### src/rtl/magnitude_chan_sched.sv
// magnitude_chan_sched: shares one magnitude core among NB_CHAN I/Q streams.
// Each channel owns a one-deep holding slot. A round-robin arbiter issues one
// held sample per clock to the core. A tag line carries the channel number
// alongside the core's latency so that each result returns with its channel.

// Per-channel holding slot: one sample, a pending flag and a sticky overrun flag.
module magnitude_chan_slot #(
    parameter int DATA_SIZE = 16
) (
    input  logic                 i_clk,
    input  logic                 i_rst,
    input  logic                 i_cap,
    input  logic [DATA_SIZE-1:0] i_i,
    input  logic [DATA_SIZE-1:0] i_q,
    input  logic                 i_grant,
    input  logic                 i_err_clr,
    output logic [DATA_SIZE-1:0] o_i,
    output logic [DATA_SIZE-1:0] o_q,
    output logic                 o_pending,
    output logic                 o_overrun
);
    logic [DATA_SIZE-1:0] r_i;
    logic [DATA_SIZE-1:0] r_q;
    logic                 r_pending;
    logic                 r_overrun;
    logic                 w_lost;

    // A held sample is lost only when it is replaced without having been
    // issued on the same edge. A capture during a grant is not a loss,
    // because the grant takes the old sample.
    assign w_lost = i_cap & r_pending & ~i_grant;

    // Capture the newest sample. Pending survives a grant if a new capture arrives.
    always_ff @(posedge i_clk or posedge i_rst) begin
        if (i_rst) begin
            r_i       <= '0;
            r_q       <= '0;
            r_pending <= 1'b0;
            r_overrun <= 1'b0;
        end else begin
            if (i_cap) begin
                r_i <= i_i;
                r_q <= i_q;
            end
            r_pending <= i_cap | (r_pending & ~i_grant);
            r_overrun <= w_lost | (r_overrun & ~i_err_clr);
        end
    end

    assign o_i       = r_i;
    assign o_q       = r_q;
    assign o_pending = r_pending;
    assign o_overrun = r_overrun;
endmodule

module magnitude_chan_sched #(
    parameter int DATA_SIZE   = 16,
    parameter int NB_CHAN     = 4,
    parameter int CHAN_W      = 2,
    parameter int MAG_LATENCY = 3
) (
    input  logic                         data_clk_i,
    input  logic                         data_rst_i,
    input  logic [NB_CHAN*DATA_SIZE-1:0] chan_i_i,
    input  logic [NB_CHAN*DATA_SIZE-1:0] chan_q_i,
    input  logic [NB_CHAN-1:0]           chan_en_i,
    output logic [DATA_SIZE-1:0]         mag_i_o,
    output logic [DATA_SIZE-1:0]         mag_q_o,
    output logic                         mag_en_o,
    input  logic [2*DATA_SIZE:0]         mag_data_i,
    input  logic                         mag_en_i,
    output logic [2*DATA_SIZE:0]         data_o,
    output logic                         data_en_o,
    output logic [CHAN_W-1:0]            data_chan_o,
    output logic [NB_CHAN-1:0]           overrun_o,
    output logic                         tag_err_o,
    input  logic                         err_clr_i
);
    logic [NB_CHAN-1:0][DATA_SIZE-1:0] w_hold_i;
    logic [NB_CHAN-1:0][DATA_SIZE-1:0] w_hold_q;
    logic [NB_CHAN-1:0]                w_pending;
    logic [NB_CHAN-1:0]                w_gnt_oh;
    logic                              w_gnt_vld;
    logic [CHAN_W-1:0]                 w_gnt_idx;
    logic [CHAN_W-1:0]                 w_rr_next;

    logic [CHAN_W-1:0]                 r_rr_ptr;
    logic [DATA_SIZE-1:0]              r_mag_i;
    logic [DATA_SIZE-1:0]              r_mag_q;
    logic                              r_mag_en;

    // Tag stage 0 lines up with mag_en_o. Stage MAG_LATENCY lines up with the
    // core's mag_en_i, so the line has MAG_LATENCY+1 entries.
    logic [MAG_LATENCY:0]              r_vld_pipe;
    logic [MAG_LATENCY:0][CHAN_W-1:0]  r_chan_pipe;
    logic                              w_tail_vld;
    logic [CHAN_W-1:0]                 w_tail_chan;

    logic [2*DATA_SIZE:0]              r_data;
    logic                              r_data_en;
    logic [CHAN_W-1:0]                 r_data_chan;
    logic                              r_tag_err;

    for (genvar k = 0; k < NB_CHAN; k++) begin : g_slot
        magnitude_chan_slot #(.DATA_SIZE(DATA_SIZE)) u_slot (
            .i_clk     (data_clk_i),
            .i_rst     (data_rst_i),
            .i_cap     (chan_en_i[k]),
            .i_i       (chan_i_i[k*DATA_SIZE +: DATA_SIZE]),
            .i_q       (chan_q_i[k*DATA_SIZE +: DATA_SIZE]),
            .i_grant   (w_gnt_oh[k]),
            .i_err_clr (err_clr_i),
            .o_i       (w_hold_i[k]),
            .o_q       (w_hold_q[k]),
            .o_pending (w_pending[k]),
            .o_overrun (overrun_o[k])
        );
    end

    // Round-robin search: pick the first pending channel at or after rr_ptr, wrapping around.
    always_comb begin : p_arb
        int v_idx;
        w_gnt_vld = 1'b0;
        w_gnt_idx = '0;
        w_gnt_oh  = '0;
        v_idx     = 0;
        for (int off = 0; off < NB_CHAN; off++) begin
            v_idx = int'(r_rr_ptr) + off;
            if (v_idx >= NB_CHAN) v_idx = v_idx - NB_CHAN;
            if (!w_gnt_vld && w_pending[v_idx]) begin
                w_gnt_vld = 1'b1;
                w_gnt_idx = CHAN_W'(v_idx);
            end
        end
        if (w_gnt_vld) w_gnt_oh = NB_CHAN'(1) << w_gnt_idx;
    end

    assign w_rr_next = (int'(w_gnt_idx) == NB_CHAN - 1) ? '0 : w_gnt_idx + CHAN_W'(1);

    // Issue the granted slot to the core. The sample bus holds its value when idle.
    always_ff @(posedge data_clk_i or posedge data_rst_i) begin
        if (data_rst_i) begin
            r_mag_i  <= '0;
            r_mag_q  <= '0;
            r_mag_en <= 1'b0;
            r_rr_ptr <= '0;
        end else begin
            r_mag_en <= w_gnt_vld;
            if (w_gnt_vld) begin
                r_mag_i  <= w_hold_i[w_gnt_idx];
                r_mag_q  <= w_hold_q[w_gnt_idx];
                r_rr_ptr <= w_rr_next;
            end
        end
    end

    // Tag line: shift {valid, channel} once per clock so that it tracks the core pipeline.
    always_ff @(posedge data_clk_i or posedge data_rst_i) begin
        if (data_rst_i) begin
            r_vld_pipe  <= '0;
            r_chan_pipe <= '0;
        end else begin
            r_vld_pipe  <= {r_vld_pipe[MAG_LATENCY-1:0], w_gnt_vld};
            r_chan_pipe <= {r_chan_pipe[MAG_LATENCY-1:0], w_gnt_idx};
        end
    end

    assign w_tail_vld  = r_vld_pipe[MAG_LATENCY];
    assign w_tail_chan = r_chan_pipe[MAG_LATENCY];

    // Forward tagged results. A result without a tag is dropped and flagged.
    always_ff @(posedge data_clk_i or posedge data_rst_i) begin
        if (data_rst_i) begin
            r_data      <= '0;
            r_data_en   <= 1'b0;
            r_data_chan <= '0;
            r_tag_err   <= 1'b0;
        end else begin
            r_data_en <= mag_en_i & w_tail_vld;
            if (mag_en_i && w_tail_vld) begin
                r_data      <= mag_data_i;
                r_data_chan <= w_tail_chan;
            end
            r_tag_err <= (mag_en_i & ~w_tail_vld) | (r_tag_err & ~err_clr_i);
        end
    end

    assign mag_i_o     = r_mag_i;
    assign mag_q_o     = r_mag_q;
    assign mag_en_o    = r_mag_en;
    assign data_o      = r_data;
    assign data_en_o   = r_data_en;
    assign data_chan_o = r_data_chan;
    assign tag_err_o   = r_tag_err;
endmodule

### config.mk
export PLATFORM = ihp-sg13g2
export DESIGN_NAME = magnitude_chan_sched
export DESIGN_NICKNAME = d
export VERILOG_FILES = /design/src/rtl/magnitude_chan_sched.sv
export SDC_FILE = /design/constraint.sdc
export NUM_CORES = 1
export LEC_CHECK = 0
export BUFFER_PORTS_ARGS = -buffer_cell sg13g2_buf_2
export CAP_MARGIN = 20
export CORE_ASPECT_RATIO = 0.5
export CORE_MARGIN = 17
export CORE_UTILIZATION = 35
export CTS_CLUSTER_DIAMETER = 200
export DETAILED_ROUTE_END_ITERATION = 16
export GPL_ROUTABILITY_DRIVEN = 0
export GPL_TIMING_DRIVEN = 0
export HOLD_SLACK_MARGIN = 0.1
export MAX_ROUTING_LAYER = Metal4
export PLACE_DENSITY_LB_ADDON = 0.3
export SLEW_MARGIN = 20
export SYNTH_ARGS = -nofsm -noshare
export SYNTH_HDL_FRONTEND = slang
export SYNTH_SLANG_ARGS = --single-unit
### constraint.sdc
create_clock -name data_clk_i -period 10.4 [get_ports data_clk_i]
set_input_delay 0.52 -clock data_clk_i [delete_from_list [all_inputs] [get_ports data_clk_i]]
set_output_delay 0.52 -clock data_clk_i [all_outputs]
set_load 0.05 [all_outputs]
==> run_results.csv, run 1 <==
group,metric,value,unit
layout,num_antenna_cells,0,
synth,netlist.area_leader.share,0.629,
worst_setup_path,startpoint_type,"flop",
synth,syn_inst,758,
detailed_routing,dr_wl_metal4,812,µm
timing,rsz0062_at_grt,"false",
detailed_routing,drt_first_pass_iters,4,
layout,fin_nets,1286,
timing,drv_fanout,0,
timing,slew_headroom,0.842,
clock_network,ctsRootBufferMaster,"buf_16",
layout,drive_gt1_frac,0.277,
job,cap_violations,0,
worst_setup_path,crit_type,"reg2reg",
clock_network,cts_setup_buffers,0,
detailed_routing,via_count,6918,
synth,synth_seq_cells,219,
worst_setup_path,cp.required,10530,ps
layout,layout_commonest_cell,"buf_2",
clock_network,numCtsBuffers,33,
synth,synth.distinct_cells,24,
clock_network,clk_pin_slew,20,ps
die,dieWidth,346,µm
synth,synth_top_area_cell,"dfrbpq_1",
synth,yosysWarnings,1,
synth,synthTopCellsByArea,"dfrbpq_1 63%, mux2_1 16%, o21ai_1 3.4%, a21oi_1 2.3%, inv_1 1.9%",
timing,slew_viol_final,0,
detailed_routing,avgRoutedWirePerCell,38.5,µm
timing,final_hold_viol_count,0,
hold_path,min_from,"r_chan_pipe[3]$_DFF_PP0_",
timing,skew,5.15,ps
die,rows,40,
worst_setup_path,crit_chain,"buf_8, buf_1, nor3_1, and2_1, buf_2, buf_8, buf_1, buf_4, buf_1, a22oi_1, a21o_1",
placement,port_buffers,238,
detailed_routing,first_iter_violations,308,
global_route,grt_usage,0.115,
layout,synthToLayoutAreaGrowth,25.4,%
timing,max_freq,522,MHz
synth,ys.flop_type,"dfrbpq_1",
worst_setup_path,regToRegStartpoint,"g_slot[3].u_slot.o_pending$_DFF_PP0_",
die,coreArea,0.0471,mm²
detailed_routing,top_layer_used,"Metal4",
worst_setup_path,crit_arrival,2050,ps
timing,fin_crit_sh,0.184,
clock_network,insertion_delay,250,ps
global_route,grt.overflow.total,0,
pwr,p_per_area,139,mW/mm²
synth,synth.cell_area,0.0171,mm²
die,dieArea,0.0658,mm²
clock_network,cts_tree,"done",
detailed_routing,routed_wl,43000,µm
worst_setup_path,cp_common_cell,"buf_1",
global_route,antenna_found_initial,0,
clock_network,clock_path_buffers,3,
synth,seq_area_frac_synth,0.629,
synth,avgSynthCellArea,22.5,µm²
pwr,power_leakage,1770,nW
layout,fillers,2721,
global_route,grt_pass1_wl,62200,µm
timing,setup_tns,0,ps
placement,detailedPlace.worstSlack,8450,ps
worst_setup_path,slowest_stage,"buf_1",
clock_network,cts_resized,0,
worst_setup_path,ff2ff_setup_slack,8480,ps
die,ios,243,
hold_path,hold_path_depth,0,
timing,tightest_slew,395,ps
worst_setup_path,cp-end-kind,"flop",
timing,hold_ws,190,ps
clock_network,cts_max_level,2,
detailed_routing,via_per_inst,6.20,
global_route,grt_max_degree,9,
detailed_routing,drc,0,
layout,final_cell_mix,"259 x buf_2, 219 x dfrbpq_1, 152 x mux2_1",
worst_setup_path,max_stage_delay,250,ps
die,start_util,0.362,
synth,synth_nets,927,
worst_setup_path,timing.rr.end,"mag_q_o[2]$_DFFE_PP0P_",
global_route,grt_pass1_vias,7562,
pwr,ir_drop,2250,µV
hold_path,worstHoldEndpoint,"r_chan_pipe[5]$_DFF_PP0_",
worst_setup_path,critical_path.max_fanout,8,
detailed_routing,metal3WireLength,17200,µm
hold_path,hold_class,"reg2reg",
die,die_h,190,µm
clock_network,cts_sinks,219,
timing,layout_setup_ws,8480,ps
timing,period_minus_slack,1920,ps
clock_network,holdBufCountCts,0,
placement,dpl.hpwl,34500,µm
run_status,status,"finished, final reports clean",
timing,finalSetupViolCount,0,
die,tapCellCount,0,
worst_setup_path,ff2ff_path_depth,11,
detailed_routing,ant_nets,0,
detailed_routing,wl_metal2,25000,µm
-- registers in the layout, summed over array words and instances (netlist names) --
register,flops
data_o,33
mag_q_o,16
g_slot.u_slot.o_i,64
data_chan_o,2
r_chan_pipe,6
g_slot.u_slot.o_q,64
g_slot.u_slot.o_overrun,4
g_slot.u_slot.o_pending,4
w_tail_chan,2
data_en_o,1
r_vld_pipe,4
tag_err_o,1
mag_i_o,16
r_rr_ptr,2
-- worst max path at each step --
stage | end | cells after the start | start | slack [ps]
2_1_floorplan | data_chan_o[0]$_DFFE_PP0P_ | 1 | data_rst_i | 5960
5_1_grt | mag_q_o[2]$_DFFE_PP0P_ | 11 | g_slot[3].u_slot.o_pending$_DFF_PP0_ | 8330
6_report | mag_q_o[2]$_DFFE_PP0P_ | 11 | g_slot[3].u_slot.o_pending$_DFF_PP0_ | 8480
4_1_cts | mag_q_o[2]$_DFFE_PP0P_ | 11 | g_slot[3].u_slot.o_pending$_DFF_PP0_ | 8510
3_5_place_dp | r_vld_pipe[2]$_DFF_PP0_ | 7 | data_rst_i | 8450
3_3_place_gp | g_slot[3].u_slot.o_q[1]$_DFFE_PP0P_ | 2 | data_rst_i | 4520
-- Yosys cell counts, drive strengths merged, types with 15 or more instances --
| cell | number |
|---|---|
| buf | 62 |
| dfrbpq | 219 |
| o21ai | 64 |
| nand2 | 26 |
| a22oi | 24 |
| mux2 | 152 |
| a21oi | 44 |
| a21o | 15 |
| inv | 61 |
| a221oi | 16 |
| nand2b | 25 |
| and3 | 22 |
-- layout make-up --
type | instances | area, µm² | share of cell area
Sequential cell | 219 | 10700 | 0.502
Multi-Input combinational cell | 416 | 5380 | 0.252
Clock buffer | 34 | 1540 | 0.0721
Inverter | 61 | 336 | 0.0157
Timing Repair Buffer | 324 | 2780 | 0.130
Buffer | 62 | 611 | 0.0286
-- report_power, final --
part	internal [mW]	total [mW]	switching, mW
clock network	0.475	0.726	0.249
logic	0.337	0.850	0.513
registers	1.34	1.39	0.0494
-- kinds of logic after synthesis --
group / count (synthesis) / synth area share
compound gates: 163 / 0.0975
xor+xnor: 1 / 0.000851
buf+inv: 123 / 0.0555
flops: 219 / 0.629
mux: 152 / 0.162
simple gates: 100 / 0.0552
-- critical path: cells and delay by family (launching register included) --
| family | cells | cell delay [ps] |
|---|---|---|
| AOI/OAI and AO/OA | 2 | 260 |
| buffers and inverters | 7 | 1080 |
| DFF | 1 | 180 |
| and+or+nand+nor | 2 | 280 |
-- routing by layer --
metal,up-vias,global-route usage
Metal5,-,-
Metal2,3281,0.223
Metal4,0,0
Metal3,119,0.121
Metal1,3518,-
-- through the flow --
stage	cells	power (mW)	util	area [µm²]
4_1_cts	1116	2.98	0.454	21400
3_3_place_gp	996	2.22	0.408	19200
3_5_place_dp	1082	2.25	0.421	19800
5_1_grt	1116	3.09	0.454	21400
6_report	1116	2.97	0.454	21400
2_1_floorplan	758	1.97	-	17100
Power figures use the tool's default switching activity.
==> run 2: changes to the inputs <==
clock period = 1.55 ns   (was 10.4 ns; I/O delays follow)
==> run 2 against run 1 <==
Against the previous run:
- critical path depth decreased by 1
- final cell count increased by 15%
- sequential share of layout area shrank 5.9 points
- non-clock buffer count is 167 higher
- critical path type unchanged
- die area stayed put
- flip-flop and latch count unchanged
- first-iteration DRC count up 24%
==> run_results.csv, run 2 (synthesis results as in run 1) <==
group,metric,value,unit
run_status,status,"finished, final reports clean",
detailed_routing,avgRoutedWirePerCell,34.7,µm
pwr,seqPwrFrac,0.457,
die,ios,243,
timing,setup_tns,0,ps
placement,dpl.hpwl,33900,µm
die,die_h,190,µm
layout,drive_gt1_frac,0.263,
placement,detailedPlace.worstSlack,-280,ps
layout,fin_nets,1453,
clock_network,numCtsBuffers,33,
layout,final_cell_mix,"274 x buf_2, 219 x dfrbpq_1, 165 x dlygate4sd3_1",
timing,period_minus_slack,1470,ps
worst_setup_path,crit_chain,"buf_4, buf_2, nor2b_2, a22oi_1, buf_4, nand2_2, buf_4, buf_4, mux2_1, a21o_1",
detailed_routing,routed_wl,44500,µm
clock_network,cts_tree,"done",
worst_setup_path,cp_top_family,"buffers and inverters",
layout,num_antenna_cells,0,
timing,rsz0062_at_grt,"false",
pwr,p_switching,5.54,mW
detailed_routing,via_per_inst,5.94,
job,cap_violations,0,
worst_setup_path,cp.required,1680,ps
global_route,antenna_found_initial,0,
worst_setup_path,slowest_stage,"dfrbpq_1",
die,start_util,0.362,
pwr,swShare,0.271,
detailed_routing,drc,0,
detailed_routing,drt_first_pass_iters,4,
clock_network,clock_path_buffers,3,
detailed_routing,first_iter_violations,382,
timing,finalSetupViolCount,0,
hold_path,hold_path_depth,0,
global_route,grt_max_degree,9,
pwr,p_int,14.9,mW
worst_setup_path,cp_common_cell,"buf_4",
layout,synthToLayoutAreaGrowth,42.1,%
worst_setup_path,crit_arrival,1600,ps
timing,hold_ws,191,ps
placement,place_area,0.0198,mm²
die,tapCellCount,0,
timing,skew,7.12,ps
hold_path,hold_class,"reg2reg",
pwr,ir_drop,10800,µV
worst_setup_path,cp-startpoint,"r_rr_ptr[1]$_DFFE_PP0P_",
die,rows,40,
global_route,grt_usage,0.119,
worst_setup_path,critical_path.max_fanout,8,
worst_setup_path,path_buf_inv,5,
clock_network,insertion_delay,250,ps
timing,final_hold_viol_count,0,
timing,slew_viol_final,0,
timing,drv_fanout,0,
detailed_routing,via_count,7620,
worst_setup_path,cp-end-kind,"flop",
layout,postLayoutCellArea,0.0242,mm²
clock_network,clk_pin_slew,30,ps
timing,fin_crit_sh,0.949,
pwr,p_comb_frac,0.305,
die,dieWidth,346,µm
clock_network,cts_max_level,2,
global_route,grt_pass1_wl,64900,µm
worst_setup_path,max_stage_delay,180,ps
timing,max_freq,680,MHz
die,dieArea,0.0658,mm²
worst_setup_path,regToRegStartpoint,"r_rr_ptr[1]$_DFFE_PP0P_",
timing,tightest_slew,404,ps
worst_setup_path,path_depth,10,
layout,layout_commonest_cell,"buf_2",
pwr,power_leakage,1650,nW
timing,layout_setup_ws,78.4,ps
detailed_routing,ant_nets,0,
hold_path,min_from,"r_chan_pipe[2]$_DFF_PP0_",
worst_setup_path,startpoint_type,"flop",
placement,port_buffers,238,
pwr,p_per_area,845,mW/mm²
clock_network,ctsRootBufferMaster,"buf_16",
timing,slew_headroom,0.839,
global_route,grt_pass1_vias,8328,
worst_setup_path,crit_type,"reg2reg",
worst_setup_path,ff2ff_path_depth,10,
layout,post-route-util,0.515,
clock_network,cts_sinks,219,
global_route,grt.overflow.total,0,
pwr,clkPwrFrac,0.238,
die,coreArea,0.0471,mm²
## run 2: power groups by stage
stage                     registers, mW  logic [mW]  clock network [mW]
after global placement             9.41        5.34                   0
after detailed placement           9.42        5.65                   0
after floorplan                    10.1        2.97                   0
after CTS                          9.37        6.02                4.91
final                              9.36        6.25                4.86
after global routing               9.43        6.70                5.11
## run 2: per-stage QoR
| step | total power, mW | std cells |
|---|---|---|
| final | 20.5 | 1283 |
| after global routing | 21.2 | 1283 |
| after CTS | 20.3 | 1281 |
| after detailed placement | 15.1 | 1080 |
| after global placement | 14.8 | 996 |
| after floorplan | 13.1 | 758 |
## run 2: cell type report
cell class / count / area, µm²
plain buffers: 62 / 611
clock buffers: 34 / 1540
fillers: 2540 / 22900
inverters: 61 / 343
multi-input cells: 416 / 5390
flip-flops and latches: 219 / 10700
repair buffers: 491 / 5630
## run 2: path summary, 6_finish.rpt
| path | slack [ps] | endpoint |
|---|---|---|
| setup reg to reg | 80 | mag_i_o[15]$_DFFE_PP0P_ |
| hold reg to reg | 190 | r_chan_pipe[4]$_DFF_PP0_ |
| min in group asynchronous | 340 | r_rr_ptr[1]$_DFFE_PP0P_ |
| hold / removal | 190 | r_chan_pipe[4]$_DFF_PP0_ |
| max in group asynchronous | 510 | g_slot[2].u_slot.o_q[11]$_DFFE_PP0P_ |
| setup / recovery | 80 | mag_i_o[15]$_DFFE_PP0P_ |
## run 2: repair_timing
item / 4_1_cts / 5_1_grt
endpoints found under the hold margin: 166 / 0
endpoints found under the setup margin: 31 / 44
gates cloned: 0 / 0
setup buffers: 2 / 2
gates resized for setup: 17 / 25
pin swaps: 0 / 3
hold buffers: 165 / 0
## run 2: layer usage
metal | vias up | global-route usage | routed length (µm)
Metal2 | 3597 | 0.232 | 26200
Metal3 | 167 | 0.122 | 17300
Metal5 | - | - | 0
Metal4 | 0 | 0.000589 | 1020
Metal1 | 3856 | - | -
==> run 3: changes to the inputs <==
REMOVE_ABC_BUFFERS = 1   (was not set)
==> run 3 against run 2 <==
Against the previous run:
- final cell count is 2.2% lower
- die area stayed put
- sequential power hardly changed
- via count is 1.2% lower
- count of clock-buffer cells in the layout stayed put
- combinational power is 7.5% lower
- utilization is 0.82 points lower
- critical path type unchanged
- critical endpoint is now mag_i_o[5]$_DFFE_PP0P_
==> run_results.csv, run 3 (synthesis results as in run 1) <==
group,metric,value,unit
layout,layout_commonest_cell,"buf_2",
detailed_routing,via_per_inst,6.00,
timing,finalSetupViolCount,0,
timing,fin_crit_sh,0.954,
clock_network,insertion_delay,250,ps
run_status,status,"finished, final reports clean",
layout,fillers,2516,
layout,drive_gt1_frac,0.249,
layout,num_antenna_cells,0,
worst_setup_path,regToRegStartpoint,"g_slot[3].u_slot.o_pending$_DFF_PP0_",
timing,hold_ws,165,ps
detailed_routing,avgRoutedWirePerCell,34.5,µm
clock_network,clock_path_buffers,3,
die,ios,243,
clock_network,clk_pin_slew,30,ps
die,rows,40,
pwr,p_total,20.0,mW
clock_network,cts_max_level,2,
die,die_h,190,µm
worst_setup_path,crit_arrival,1610,ps
timing,tightest_slew,335,ps
global_route,grt_pass1_vias,8152,
timing,layout_setup_ws,71.3,ps
worst_setup_path,cp.required,1680,ps
die,start_util,0.362,
worst_setup_path,cp-end-kind,"flop",
layout,seq_area,0.0107,mm²
die,dieArea,0.0658,mm²
detailed_routing,routed_wl,43300,µm
layout,post-route-util,0.506,
hold_path,hold_path_depth,3,
timing,final_hold_viol_count,0,
timing,slew_headroom,0.867,
worst_setup_path,timing.rr.end,"mag_i_o[5]$_DFFE_PP0P_",
clock_network,cts_tree,"done",
layout,fin_cells,1255,
timing,setup_tns,0,ps
clock_network,ctsRootBufferMaster,"buf_16",
detailed_routing,ant_nets,0,
worst_setup_path,crit_type,"reg2reg",
global_route,antenna_found_initial,0,
placement,port_buffers,242,
placement,place_area,0.0195,mm²
worst_setup_path,critical_path.max_fanout,8,
worst_setup_path,ff2ff_path_depth,8,
timing,skew,11.8,ps
die,dieWidth,346,µm
placement,detailedPlace.worstSlack,-538,ps
worst_setup_path,ff2ff_setup_slack,70,ps
placement,dpl.hpwl,31800,µm
hold_path,hold_class,"in2reg",
detailed_routing,first_iter_violations,449,
pwr,ir_drop,15500,µV
clock_network,numCtsBuffers,33,
timing,drv_fanout,0,
layout,multiInputGateArea,0.00538,mm²
layout,postLayoutCellArea,0.0239,mm²
detailed_routing,via_count,7526,
detailed_routing,drt_first_pass_iters,6,
global_route,grt.overflow.total,0,
layout,fin_nets,1425,
layout,final_cell_mix,"263 x buf_2, 219 x dfrbpq_1, 163 x dlygate4sd3_1",
hold_path,worstHoldEndpoint,"g_slot[0].u_slot.o_q[6]$_DFFE_PP0P_",
global_route,grt_usage,0.116,
die,coreArea,0.0471,mm²
pwr,p_per_area,840,mW/mm²
timing,slew_viol_final,0,
job,cap_violations,0,
placement,post-place-cells,1054,
global_route,grt_max_degree,9,
pwr,power_leakage,1680,nW
timing,period_minus_slack,1480,ps
worst_setup_path,startpoint_type,"flop",
detailed_routing,drc,0,
layout,synthToLayoutAreaGrowth,39.9,%
global_route,grt_pass1_wl,64000,µm
clock_network,cts_sinks,219,
die,tapCellCount,0,
hold_path,min_from,"chan_en_i[0]",
timing,max_freq,676,MHz
run 3: area by class of cell:
| type | count | area share |
|---|---|---|
| Clock buffer | 34 | 0.0647 |
| Inverter | 61 | 0.0141 |
| Multi-Input combinational cell | 416 | 0.226 |
| Sequential cell | 219 | 0.450 |
| Timing Repair Buffer | 525 | 0.246 |
run 3: where the power goes:
part / total [mW] / switching (mW) / internal [mW]
Clock: 4.88 / 1.69 / 3.19
Sequential: 9.39 / 0.365 / 9.02
Combinational: 5.78 / 3.36 / 2.42
Total: 20.0 / 5.41 / 14.6
run 3: what timing repair did:
item,4_1_cts,5_1_grt
pin swaps,1,2
resized for setup,26,18
hold buffers,163,0
setup buffers,1,4
endpoints found under the setup margin,34,32
endpoints found under the hold margin,166,0
run 3: how the worst max path moves through the flow:
stage / from / to / cells after the start
after floorplan: data_rst_i / data_chan_o[0]$_DFFE_PP0P_ / 1
after global placement: data_rst_i / g_slot[3].u_slot.o_i[13]$_DFFE_PP0P_ / 2
after detailed placement: g_slot[0].u_slot.o_pending$_DFF_PP0_ / mag_i_o[6]$_DFFE_PP0P_ / 11
after CTS: g_slot[0].u_slot.o_pending$_DFF_PP0_ / mag_q_o[1]$_DFFE_PP0P_ / 8
after global routing: g_slot[2].u_slot.o_pending$_DFF_PP0_ / mag_i_o[14]$_DFFE_PP0P_ / 8
final: g_slot[3].u_slot.o_pending$_DFF_PP0_ / mag_i_o[5]$_DFFE_PP0P_ / 8
run 3: layer usage:
layer	global-route usage	wire length, µm	vias up
Metal5	-	0	-
Metal2	0.227	25000	3545
Metal4	0.00445	1890	0
Metal1	-	-	3793
Metal3	0.116	16300	188
run 3: worst max-delay path, cell delays in order (launching register included):
cell	delay (ps)
dfrbpq_1	230
buf_1	180
o21ai_1	90
a221oi_1	160
buf_1	230
buf_2	200
nand2b_1	100
a22oi_1	60
a21o_1	120
